==> src/rtl/spi_master.sv <==
// spi_master: mode-0, MSB-first, 8-bit full-duplex SPI master with a valid/ready
// host byte interface. One frame per accepted byte:
// SETUP -> 16 sclk half-periods (SHIFT) -> HOLD -> GAP -> IDLE.
// Optional build macro SPI_MASTER_LOOPBACK_EN adds a 'loopback' input. When it
// is high, the internal mosi register is sampled instead of the miso pin.
module spi_master #(
   parameter int CLK_DIV = 2
) (
   input  logic       clk,
   input  logic       rst_n,
   input  logic       tx_valid,
   output logic       tx_ready,
   input  logic [7:0] tx_data,
   output logic       rx_valid,
   output logic [7:0] rx_data,
   output logic       busy,
   output logic       sclk,
   output logic       ss_n,
   output logic       mosi,
   input  logic       miso
`ifdef SPI_MASTER_LOOPBACK_EN
   ,
   input  logic       loopback
`endif
);

   typedef enum logic [2:0] {
      S_IDLE,
      S_SETUP,
      S_SHIFT,
      S_HOLD,
      S_GAP
   } state_t;

   localparam int DIV_W = (CLK_DIV > 1) ? $clog2(CLK_DIV) : 1;
   localparam logic [DIV_W-1:0] DIV_LAST = DIV_W'(CLK_DIV - 1);

   state_t           r_state;
   logic [DIV_W-1:0] r_div_cnt;
   logic [3:0]       r_edge_cnt;
   logic [7:0]       r_tx_shift;
   logic [7:0]       r_rx_shift;
   logic [7:0]       r_rx_data;
   logic             r_rx_valid;
   logic             r_busy;
   logic             r_sclk;
   logic             r_ss_n;
   logic             r_mosi;

   logic             w_tick;
   logic             w_sample;

   assign w_tick = (r_div_cnt == DIV_LAST);

`ifdef SPI_MASTER_LOOPBACK_EN
   assign w_sample = loopback ? r_mosi : miso;
`else
   assign w_sample = miso;
`endif

   assign tx_ready = (r_state == S_IDLE);
   assign rx_valid = r_rx_valid;
   assign rx_data  = r_rx_data;
   assign busy     = r_busy;
   assign sclk     = r_sclk;
   assign ss_n     = r_ss_n;
   assign mosi     = r_mosi;

   // Frame sequencer: divider, sclk/ss_n/mosi generation, and shift registers.
   always_ff @(posedge clk) begin
      if (!rst_n) begin
         r_state    <= S_IDLE;
         r_div_cnt  <= '0;
         r_edge_cnt <= '0;
         r_tx_shift <= '0;
         r_rx_shift <= '0;
         r_rx_data  <= '0;
         r_rx_valid <= 1'b0;
         r_busy     <= 1'b0;
         r_sclk     <= 1'b0;
         r_ss_n     <= 1'b1;
         r_mosi     <= 1'b0;
      end else begin
         r_rx_valid <= 1'b0;
         case (r_state)
            S_IDLE: begin
               r_div_cnt <= '0;
               if (tx_valid) begin
                  r_tx_shift <= tx_data;
                  r_mosi     <= tx_data[7];
                  r_ss_n     <= 1'b0;
                  r_busy     <= 1'b1;
                  r_state    <= S_SETUP;
               end
            end
            S_SETUP: begin
               if (w_tick) begin
                  r_div_cnt  <= '0;
                  r_edge_cnt <= '0;
                  r_state    <= S_SHIFT;
               end else begin
                  r_div_cnt <= r_div_cnt + 1'b1;
               end
            end
            S_SHIFT: begin
               if (w_tick) begin
                  r_div_cnt <= '0;
                  r_sclk    <= ~r_sclk;
                  if (!r_sclk) begin
                     // Rising sclk edge: capture the slave's bit.
                     r_rx_shift <= {r_rx_shift[6:0], w_sample};
                  end else if (r_edge_cnt != 4'd15) begin
                     // Falling sclk edge: present the next transmit bit.
                     r_mosi     <= r_tx_shift[6];
                     r_tx_shift <= {r_tx_shift[6:0], 1'b0};
                  end
                  if (r_edge_cnt == 4'd15) begin
                     r_edge_cnt <= '0;
                     r_state    <= S_HOLD;
                  end else begin
                     r_edge_cnt <= r_edge_cnt + 4'd1;
                  end
               end else begin
                  r_div_cnt <= r_div_cnt + 1'b1;
               end
            end
            S_HOLD: begin
               if (w_tick) begin
                  r_div_cnt  <= '0;
                  r_ss_n     <= 1'b1;
                  r_rx_data  <= r_rx_shift;
                  r_rx_valid <= 1'b1;
                  r_state    <= S_GAP;
               end else begin
                  r_div_cnt <= r_div_cnt + 1'b1;
               end
            end
            S_GAP: begin
               if (w_tick) begin
                  r_div_cnt <= '0;
                  r_busy    <= 1'b0;
                  r_state   <= S_IDLE;
               end else begin
                  r_div_cnt <= r_div_cnt + 1'b1;
               end
            end
            default: begin
               r_div_cnt <= '0;
               r_state   <= S_IDLE;
            end
         endcase
      end
   end

endmodule
==> config.mk <==
export PLATFORM = ihp-sg13g2
export DESIGN_NAME = spi_master
export DESIGN_NICKNAME = d
export VERILOG_FILES = /design/src/rtl/spi_master.sv
export SDC_FILE = /design/constraint.sdc
export NUM_CORES = 1
export LEC_CHECK = 0
export ABC_AREA = 0
export BUFFER_PORTS_ARGS = -buffer_cell sg13g2_buf_2
export CAP_MARGIN = 20
export CORE_ASPECT_RATIO = 1.1
export CORE_UTILIZATION = 50
export DETAILED_ROUTE_END_ITERATION = 10
export MAX_ROUTING_LAYER = Metal4
export PLACE_DENSITY = 0.77
export SLEW_MARGIN = 10
export SYNTH_ARGS = -nofsm -noshare
export SYNTH_HDL_FRONTEND = slang
export SYNTH_SLANG_ARGS = --single-unit
==> constraint.sdc <==
create_clock -name clk -period 1.1 [get_ports clk]
set_input_delay 0.165 -clock clk [delete_from_list [all_inputs] [get_ports clk]]
set_output_delay 0.165 -clock clk [all_outputs]
set_load 0.005 [all_outputs]
# ---- Word level (Yosys, flattened, before mapping)
# Index checks and enable logic that the tools add are counted.
dict set report op_classes {
  addsub 2
  mul 0
  n_div 0
  magnitude_cmp 0
  n_eq_ne 14
  shifts 0
  mux 28
  n_bitwise 3
  n_reduce_logical 16
}
# cell n
set op_table {}
lappend op_table {{$mux W7} 4}
lappend op_table {{$mux W3} 6}
lappend op_table {{$ne A2 B2 Y1 const B} 8}
lappend op_table {{$pmux W3 S5} 1}
lappend op_table {{$pmux W7 S2} 1}
lappend op_table {{$mux W4} 3}
lappend op_table {{$reduce_and A3 Y1} 4}
lappend op_table {{$mux W1} 9}
lappend op_table {{$pmux W4 S2} 1}
lappend op_table {{$reduce_bool A2 Y1} 4}
lappend op_table {{$eq A3 B2 Y1 const B} 2}
lappend op_table {{$pmux W1 S2} 3}
lappend op_table {{$reduce_and A2 Y1} 3}
lappend op_table {{$reduce_and A6 Y1} 1}
lappend op_table {{$reduce_and A5 Y1} 1}
lappend op_table {{$add A4 B1 Y4 const B} 1}
lappend op_table {{$eq A4 B4 Y1 const B} 1}
lappend op_table {{$ne A4 B4 Y1 const B} 1}
lappend op_table {{$reduce_or A4 Y1} 1}
lappend op_table {{$eq A3 B1 Y1 const B} 1}
lappend op_table {{$eq A3 B3 Y1 const B} 1}
lappend op_table {{$logic_not A3 Y1} 1}
lappend op_table {{$not A1 Y1} 3}
lappend op_table {{$reduce_or A3 Y1} 1}
lappend op_table {{$add A1 B1 Y1 const B} 1}
dict set report totals {
  regBits 36
  latchBits 0
  ramBits 0
  mem_bits_ro 0
  wordCells 74
  memories 0
}

# ---- Logic depth before layout (Yosys ltp)
# Gate-level depths: netlist (run 1).
dict set report logic_depth {
  ltp_word 5
  mapped_depth 7
  depth_no_buf 4
}

# ---- Worst setup path before layout (run 1)
# OpenSTA, ideal clock, no wires.
dict set report synth_timing {
  kind {reg-to-reg}
  start {register r_state[1]}
  end {register r_rx_shift[6]}
  setup_ns 0.126
  arrival_ns 0.841
  path_slack_ns 0.133
  path_stages_with_launch 8
  synth_period_minus_slack_ns 0.967
  cell_sequence {dfrbpq_1 > buf_16 > nand2b_2 > buf_4 > nor3_2 > buf_8 > nand2b_1 > a21oi_1}
}
dict set report synth_via {
  elab_chain_len 2
}
# element line
set synth_lines {}
lappend synth_lines {{start, declared} 38} ;# state_t r_state;
lappend synth_lines {{start signal, assigned} 72} ;# r_state <= S_IDLE;
lappend synth_lines {{start signal, assigned} 93} ;# r_state <= S_SETUP;
lappend synth_lines {{start signal, assigned} 100} ;# r_state <= S_SHIFT;
lappend synth_lines {{$eq A3 B2 Y1} 85} ;# case (r_state)
lappend synth_lines {{$reduce_and A3 Y1 (no line)} -}
lappend synth_lines {{end signal, assigned} 111} ;# r_rx_shift <= {r_rx_shift[6:0], w_sample};
lappend synth_lines {{end, declared} 42} ;# logic [7:0] r_rx_shift;
# Every way passes these cells.
# A chain may end at the register's enable or synchronous reset.

# ---- Worst setup path in the final report (run 1)
dict set report layout_timing {
  start {register r_state[1]}
  end {register r_tx_shift[4]}
}
dict set report layout_via {
  elab_chain_len 3
}
# element line
set layout_lines {}
lappend layout_lines {{$eq A3 B2 Y1 or $logic_not A3 Y1 (tied branches)} 85}
lappend layout_lines {{$ne A2 B2 Y1 (no line) or $reduce_bool A2 Y1 (tied branches)} -}
lappend layout_lines {{$reduce_and A5 Y1 (no line)} -}
lappend layout_lines {{end signal, assigned} 89} ;# r_tx_shift <= tx_data;
lappend layout_lines {{end signal, assigned} 115} ;# r_tx_shift <= {r_tx_shift[6:0], 1'b0};
lappend layout_lines {{end, declared} 41} ;# logic [7:0] r_tx_shift;
# Several ways; a longest one is shown, not always the timed one.

==> qor.txt, run 1 <==
Status -> finished clean
Final hold vios -> 0
Starting Density -> 52.0%
Setup slack after layout -> 0.0439 ns
Final #Nets -> 292
Tapcells -> 0
Sequential-to-total area share from yosys stat -> 52.5%
CP startpoint -> r_state[1]
Tmin final -> 1.06 ns
R2r startpoint -> r_state[1]
WL final -> 5.73 mm
Final HPWL DP -> 4.22 mm
Yosys top cell by area -> dfrbpq_1
GRT Total Usage -> 8.74%
Max cap viols -> 0
Commonest cells after routing, fill and taps aside -> tiehi, dfrbpq_1, buf_2
Crit path kind -> flop to flop
Synth-to-layout area growth -> 19.1%
Worst r2r dst -> r_tx_shift[4]
Drc violations -> 0
Worst-path clk slew -> 0.05 ns
First-pass GRT wire length -> 9.36 mm
Synth cell types -> 33
Worst Setup Slack post-DPL -> 0.0362 ns
Slew of the pin with the lowest slew margin -> 0.236 ns
Metal3 Wirelength -> 2.38 mm
Placement Cell Area -> 3820 sq um
Tcrit/Tclk final -> 96.0%
Total number of vias -> 1601
CP required -> 1.18 ns
Synth Instances -> 197
Crit start category -> flop
Die Span Y -> 121 um
Max-fanout violation count -> 0
Worst R2R Path Depth -> 4
Io pins -> 26
Worst path cell trace -> nor2b_2, nand4_1, buf_2, a221oi_1
Share of the synthesized area in the top cell type -> 52.5%
Skew final -> 0.00732 ns
Largest net degree at the start of global routing -> 9
CP Capture Point -> r_tx_shift[4]
Final-report max-slew violation count -> 0
Avg Inst Size Synth -> 17.1 sq um
Routed WL per cell -> 20.3 um
Crit. path cell count -> 4
IO Port Bufs -> 25
Finished Core Util -> 61.9%
Wire length on Metal2 -> 3.01 mm
Slew margin rel. -> 90.6%
Min-delay worst type -> primary input to flop
Pre-Repair DR Iteration Count -> 4
Total leakage power -> 168 nW
Drt first-iter violations -> 92
Cell family with most CP delay -> simple AND/OR/NAND/NOR gates
Via-to-Cell Ratio -> 5.68
DIE WIDTH -> 113 um
# rows -> 22
Fillers -> 365
Vias in the first global route -> 1602
Critical Path Max Stage Delay -> 0.24 ns
Crit Path Max Fanout -> 6
Die area -> 13700 sq um
DR WL Metal4 -> 340 um
Clk sinks -> 36
Final Cell Area -> 4000 sq um
Crit-path slowest cell -> nand4_1
CTS root buf -> buf_4
H-tree levels -> 3
Gp weighted congestion -> 0.585
FF-to-FF setup slack -> 0.04 ns
TritonCTS clock tree -> built
Maximum vdd drop -> 0.00593 V
Yosys reg bits -> 36
Grt ovf -> 0
Ranking of synthesized cells by area -> dfrbpq_1, a21oi_1, nand2b_1
Clk buf depth -> 2
Initial antenna violation count -> 0
Setup crit end kind -> flop
Most common cell after layout, fill and taps aside -> tiehi
Post-Syn Area -> 3360 sq um
Final setup violation count -> 0
Post-route ant nets -> 0
Worst-Skew Late Latency -> 0.23 ns
WP data arrival -> 1.14 ns
CP bufs+invs -> 1
Cell Pwr Density -> 656 nW/um^2
Synth Warn # -> 1
TritonCTS buffer count -> 9
Core area -> 6470 sq um
ANT cells -> 0
Fmax -> 0.947 GHz
Share of layout cells above drive strength 1 -> 19.5%
Power Total -> 2.63 mW
==> what timing repair did <==
item / CTS / global route
hold buffers: 0 / 0
setup buffers: 0 / 1
setup endpoints to repair: 0 / 27
resized for setup: 0 / 9
==> cells by family after synthesis <==
| kind of cell | share of synthesized area, % |
|---|---|
| other | 0.216 |
| buffers and inverters | 6.91 |
| AND/OR/NAND/NOR | 24.7 |
| XOR/XNOR | 0.432 |
| flip-flops | 52.5 |
| AO/OA/AOI/OAI | 15.3 |
==> flip-flops by register name, summed over array words and instances, names as in the netlist <==
register    cells
busy            1
mosi            1
r_div_cnt       1
r_edge_cnt      4
r_rx_shift      8
r_state         3
r_tx_shift      7
rx_data         8
rx_valid        1
sclk            1
ss_n            1
==> worst min path at each step <==
stage	start	endpoint	cells after the start
final	rst_n	r_state[0]	2
after global routing	miso	r_rx_shift[0]	3
after CTS	miso	r_rx_shift[0]	3
after detailed placement	r_rx_shift[7]	rx_data[7]	2
after global placement	r_rx_shift[7]	rx_data[7]	2
after floorplan	rst_n	r_state[0]	1
==> report_power, final <==
group | internal, mW | total (mW) | switching, mW
Combinational | 0.0694 | 0.169 | 0.0997
Sequential | 1.82 | 1.83 | 0.0182
Clock | 0.310 | 0.624 | 0.313
==> layout make-up <==
type / count / area (sq um) / area share, %
clock buffers: 9 / 131 / 3.26
clock inverters: 4 / 21.8 / 0.544
flip-flops and latches: 36 / 1770 / 44.2
tie cells: 36 / 261 / 6.53
multi-input cells: 141 / 1370 / 34.2
inverters: 7 / 39.9 / 0.997
repair buffers: 49 / 412 / 10.3
==> metrics by stage <==
| step | setup TNS (ns) | hold slack (ns) | instances |
|---|---|---|---|
| after floorplan | 0 | 0.252 | 232 |
| after global placement | 0 | 0.285 | 268 |
| after detailed placement | 0 | 0.291 | 268 |
| after CTS | 0 | 0.102 | 281 |
| after global routing | -0.229 | 0.0985 | 282 |
| final | 0 | 0.109 | 282 |
==> cells in the mapped netlist, drive strengths merged <==
cell type  number
nor4            2
nand2          24
and3            1
inv             7
a221oi          7
nand4           4
nand3           1
or2             1
nand2b         18
nor2           15
a21o            3
dfrbpq         36
xnor2           1
o21ai          16
a21oi          23
tiehi           1
nand3b          3
and2            4
or3             6
nor3            6
nor2b           4
a22oi           2
buf            12
==> per-layer routing <==
layer   part of all wire, %  track usage (%)
Metal3                   42             8.73
Metal4                  5.9            0.390
Metal2                   53             17.1
Metal5                    0                -
(Power assumes the default switching activity.)
==> run 2, diff against run 1 <==
- BUFFER_PORTS_ARGS: -buffer_cell sg13g2_buf_2 -> -buffer_cell sg13g2_buf_4
==> qor.txt, run 2 (same netlist as run 1, synthesis figures left out) <==
Final #Nets -> 296
Commonest cells after routing, fill and taps aside -> tiehi, dfrbpq_1, buf_4
GRT Total Usage -> 8.37%
Power Total -> 2.63 mW
H-tree levels -> 3
Core area -> 6470 sq um
Post-CTS Hold Buffers -> 0
Worst-path clk slew -> 0.04 ns
Final-report max-slew violation count -> 0
Worst-Skew Late Latency -> 0.22 ns
Slew margin rel. -> 92.5%
Routed WL per cell -> 19.1 um
R2r startpoint -> r_state[1]
WP data arrival -> 1.11 ns
Fillers -> 354
Starting Density -> 52.0%
Setup slack after layout -> 0.0856 ns
Crit Path Max Fanout -> 6
Synth-to-layout area growth -> 24.8%
Crit-path slowest cell -> dfrbpq_1
Seq pwr share -> 69.7%
Drt first-iter violations -> 75
IO Port Bufs -> 25
Vias in the first global route -> 1609
Sw frac -> 15.9%
Total leakage power -> 160 nW
Logic gate share of total power -> 7.0%
Crit path kind -> flop to flop
Grt ovf -> 0
Min-delay worst type -> primary input to flop
Setup crit end kind -> flop
Slew of the pin with the lowest slew margin -> 0.187 ns
Setup TNS -> 0 ns
Drc violations -> 0
CP startpoint -> r_state[1]
Die Span Y -> 121 um
TritonCTS buffer count -> 9
RSZ-0062 raised after global routing -> yes
Die area -> 13700 sq um
Io pins -> 26
Tmin final -> 1.01 ns
Multi-input logic area -> 1360 sq um
# rows -> 22
Final HPWL DP -> 4.21 mm
Pre-Repair DR Iteration Count -> 4
CP required -> 1.20 ns
Total number of vias -> 1554
Skew final -> 0.00397 ns
Storage cell area -> 1770 sq um
WL final -> 5.47 mm
Sw power -> 420 uW
Status -> finished clean
Max cap viols -> 0
Metal3 Use GR -> 9.43%
Clk buf depth -> 2
Clk sinks -> 36
Tapcells -> 0
Fmax -> 0.986 GHz
Maximum vdd drop -> 0.00530 V
CP bufs+invs -> 3
Worst path cell trace -> buf_2, inv_2, buf_1, nor4_1, o21ai_1, a21oi_1
Grt Metal2 use -> 15.3%
Final hold vios -> 0
First-pass GRT wire length -> 9.07 mm
Final setup violation count -> 0
Global route hottest layer -> Metal2
Post-route ant nets -> 0
CTS root buf -> buf_4
Metal4 Use GR -> 0%
Cell Int Power -> 2.21 mW
Cell Pwr Density -> 627 nW/um^2
Cell family with most CP delay -> buffers and inverters
Max-fanout violation count -> 0
Clock group share of total power -> 23.3%
Finished Core Util -> 64.9%
Largest net degree at the start of global routing -> 9
Critical Path Max Stage Delay -> 0.24 ns
Most common cell after layout, fill and taps aside -> tiehi
Worst Setup Slack post-DPL -> 0.0593 ns
Via-to-Cell Ratio -> 5.43
Worst Hold Launch -> rst_n
Share of layout cells above drive strength 1 -> 18.9%
ANT cells -> 0
Initial antenna violation count -> 0
Gp weighted congestion -> 0.585
TritonCTS clock tree -> built
Crit start category -> flop
Tcrit/Tclk final -> 92.2%
DIE WIDTH -> 113 um
==> run 2: cell count changes in the layout (fill, tap and decap cells not counted), sizes merged <==
cell  change
buf       +4
==> run 2: cell type report <==
| class | count | share of cell area (%) |
|---|---|---|
| clock buffers | 9 | 3.11 |
| inverters | 7 | 0.951 |
| multi-input cells | 141 | 32.5 |
| flip-flops and latches | 36 | 42.1 |
| clock inverters | 4 | 0.519 |
| repair buffers | 53 | 14.7 |
| tie cells | 36 | 6.23 |
==> run 2: repair_timing <==
item,in CTS,in global routing
setup buffers,0,1
setup endpoints to repair,0,16
gates resized for setup,0,6
==> run 2: path summary, 6_finish.rpt <==
path                         to  cells after the start  slack (ns)
setup / recovery  r_edge_cnt[2]                      6        0.09
hold / removal       r_state[0]                      2        0.10
setup reg to reg  r_edge_cnt[2]                      6        0.09
hold reg to reg   r_tx_shift[0]                      2        0.30
==> run 2: per-stage QoR <==
stage               area (sq um)  std cells  hold WS (ns)
finish                      4200        286         0.101
global route                4200        286        0.0825
CTS                         4180        285        0.0953
detailed placement          4020        272         0.293
global placement            4020        272         0.289
floorplan                   3620        232         0.252
==> run 2: power groups by stage <==
| stage | sequential (mW) | combinational [mW] | clock (mW) |
|---|---|---|---|
| CTS | 1.83 | 0.181 | 0.631 |
| detailed placement | 1.85 | 0.180 | 0 |
| floorplan | 1.85 | 0.121 | 0 |
| global placement | 1.85 | 0.179 | 0 |
| finish | 1.83 | 0.184 | 0.614 |
| global route | 1.84 | 0.206 | 0.688 |
==> run 2: metal layers <==
metal,up-vias,routed length (um),share of wire (%)
Metal1,847,-,-
Metal2,686,3020,55
Metal3,21,2360,43
Metal4,0,84,1.5
Metal5,-,0,0
==> run 3, diff against run 2 <==
- ABC_AREA: 0 -> 1
- CORE_UTILIZATION: 50 -> 56
- PLACE_DENSITY: 0.77 -> 0.86
==> qor.txt, run 3 <==
Ranking of synthesized cells by area -> dfrbpq_1, a21oi_1, o21ai_1
Starting Density -> 57.9%
Crit start category -> flop
Vias in the first global route -> 1499
CP required -> 0.94 ns
Avg Inst Size Synth -> 15.6 sq um
Cell Pwr Density -> 724 nW/um^2
Io pins -> 26
TritonCTS buffer count -> 9
Drt first-iter violations -> 143
Worst-Skew Late Latency -> 0.22 ns
Logic gate share of total power -> 13.4%
First-pass GRT wire length -> 8.50 mm
Gp weighted congestion -> 0.559
Synth Instances -> 198
Min-delay worst type -> primary input to flop
Skew final -> 0.00835 ns
Share of layout cells above drive strength 1 -> 17.6%
Total leakage power -> 106 nW
GRT Total Usage -> 9.00%
Crit-path slowest cell -> dfrbpq_1
Final HPWL DP -> 4.02 mm
Post-Syn Area -> 3090 sq um
Fmax -> 0.969 GHz
Yosys top cell by area -> dfrbpq_1
Maximum vdd drop -> 0.00436 V
Largest net degree at the start of global routing -> 9
Max cap viols -> 0
Most common cell after layout, fill and taps aside -> a21oi_1
WP data arrival -> 0.87 ns
Share of the synthesized area in the top cell type -> 57.1%
Grt ovf -> 0
Synth cell types -> 18
Clock group share of total power -> 20.8%
Core area -> 5330 sq um
WL final -> 5.08 mm
Slew margin rel. -> 93.7%
Critical Path Max Stage Delay -> 0.21 ns
Synth top cells by count -> a21oi_1, dfrbpq_1, inv_1
Status -> finished clean
RSZ-0062 raised after global routing -> yes
Finished Core Util -> 75.3%
Tapcells -> 0
Clk sinks -> 36
Crit path kind -> flop to output port
Seq pwr share -> 65.8%
Final-report max-slew violation count -> 0
ANT cells -> 0
Crit Path Max Fanout -> 4
TritonCTS clock tree -> built
H-tree levels -> 3
Setup crit end kind -> output port
Commonest cells after routing, fill and taps aside -> a21oi_1, dfrbpq_1, tiehi
Synth Warn # -> 1
Worst-path clk slew -> 0.05 ns
Via-to-Cell Ratio -> 5.09
Final setup violation count -> 0
Sequential-to-total area share from yosys stat -> 57.1%
Synth-to-layout area growth -> 30.1%
IO Port Bufs -> 25
Count leader, synth -> a21oi_1
Power Total -> 2.91 mW
Die area -> 11900 sq um
Drc violations -> 0
Die Span Y -> 113 um
Post-route ant nets -> 0
Slew of the pin with the lowest slew margin -> 0.158 ns
Tmin final -> 1.03 ns
Sw power -> 547 uW
Total number of vias -> 1470
Pre-Repair DR Iteration Count -> 4
Setup TNS -> 0 ns
Clk buf depth -> 2
Sw frac -> 18.8%
Yosys reg bits -> 36
Cell Int Power -> 2.36 mW
Routed WL per cell -> 17.6 um
Max-fanout violation count -> 0
# rows -> 20
CTS root buf -> buf_4
Final #Nets -> 299
DIE WIDTH -> 106 um
Critical path's most frequent cell -> nor2_2
Initial antenna violation count -> 0
Synth Flop Type -> dfrbpq_1
Tcrit/Tclk final -> 93.8%
Worst path cell trace -> nor2_2, inv_1, nor2_2, buf_1, buf_4
Final Cell Area -> 4020 sq um
Final hold vios -> 0
Placement Cell Area -> 3800 sq um
==> run 3: through the flow <==
| stage | worst slack [ns] | cells | hold slack (ns) |
|---|---|---|---|
| 2_1_floorplan | 0.130 | 233 | 0.265 |
| 3_3_place_gp | 0.0815 | 271 | 0.278 |
| 3_5_place_dp | 0.0205 | 271 | 0.280 |
| 4_1_cts | 0.0236 | 284 | 0.104 |
| 5_1_grt | -0.0375 | 289 | 0.109 |
| 6_report | 0.0678 | 289 | 0.115 |
==> run 3: worst paths after layout <==
| kind | start | end | slack, ns | cells after the start |
|---|---|---|---|---|
| min | rst_n | r_edge_cnt[0] | 0.11 | 3 |
| max reg2reg | r_state[0] | rx_data[4] | 0.07 | 7 |
| max | r_state[2] | tx_ready | 0.07 | 5 |
| min reg2reg | r_edge_cnt[3] | r_edge_cnt[3] | 0.29 | 2 |
==> run 3: area by class of cell <==
type | count | area, sq um
sequential | 36 | 1760
fill | 234 | 1320
multi-input combinational | 126 | 1120
timing repair buffer | 50 | 562
tie | 36 | 261
inverter | 28 | 160
clock buffer | 9 | 131
clock inverter | 4 | 21.8
==> run 3: cells by family (layout without fill, tap and decap cells) <==
group / Yosys count / count (layout) / synth area share, %
AND/OR/NAND/NOR: 66 / 66 / 18.2
other: 1 / 36 / 0.235
buffers and inverters: 35 / 91 / 6.81
AO/OA/AOI/OAI: 60 / 60 / 17.7
flip-flops: 36 / 36 / 57.1
==> run 3: layer usage <==
metal	routed length [um]	part of all wire [%]	vias up	global-route usage, %
Metal3	1990	39	19	9.46
Metal1	-	-	823	-
Metal4	89	1.8	0	0
Metal2	3000	59	628	17.4
Metal5	0	0	-	-
==> run 3: power by group through the flow <==
stage / clock [mW] / sequential (mW) / combinational (mW)
CTS: 0.620 / 1.91 / 0.371
detailed placement: 0 / 1.93 / 0.368
global placement: 0 / 1.93 / 0.358
finish: 0.604 / 1.92 / 0.390
floorplan: 0 / 1.92 / 0.232
global route: 0.673 / 1.92 / 0.432
==> run 3: critical path: cells and delay by family, from the launching register on <==
kind / cells / cell delay, ns
buffers and inverters: 3 / 0.26
DFF: 1 / 0.21
and+or+nand+nor: 2 / 0.17
==> run 3: timing repair <==
item,CTS,global route
hold buffers,0,0
hold endpoints to repair,0,0
pin swaps,0,1
setup buffers,0,5
resized for setup,1,8
endpoints found under the setup margin,2,25
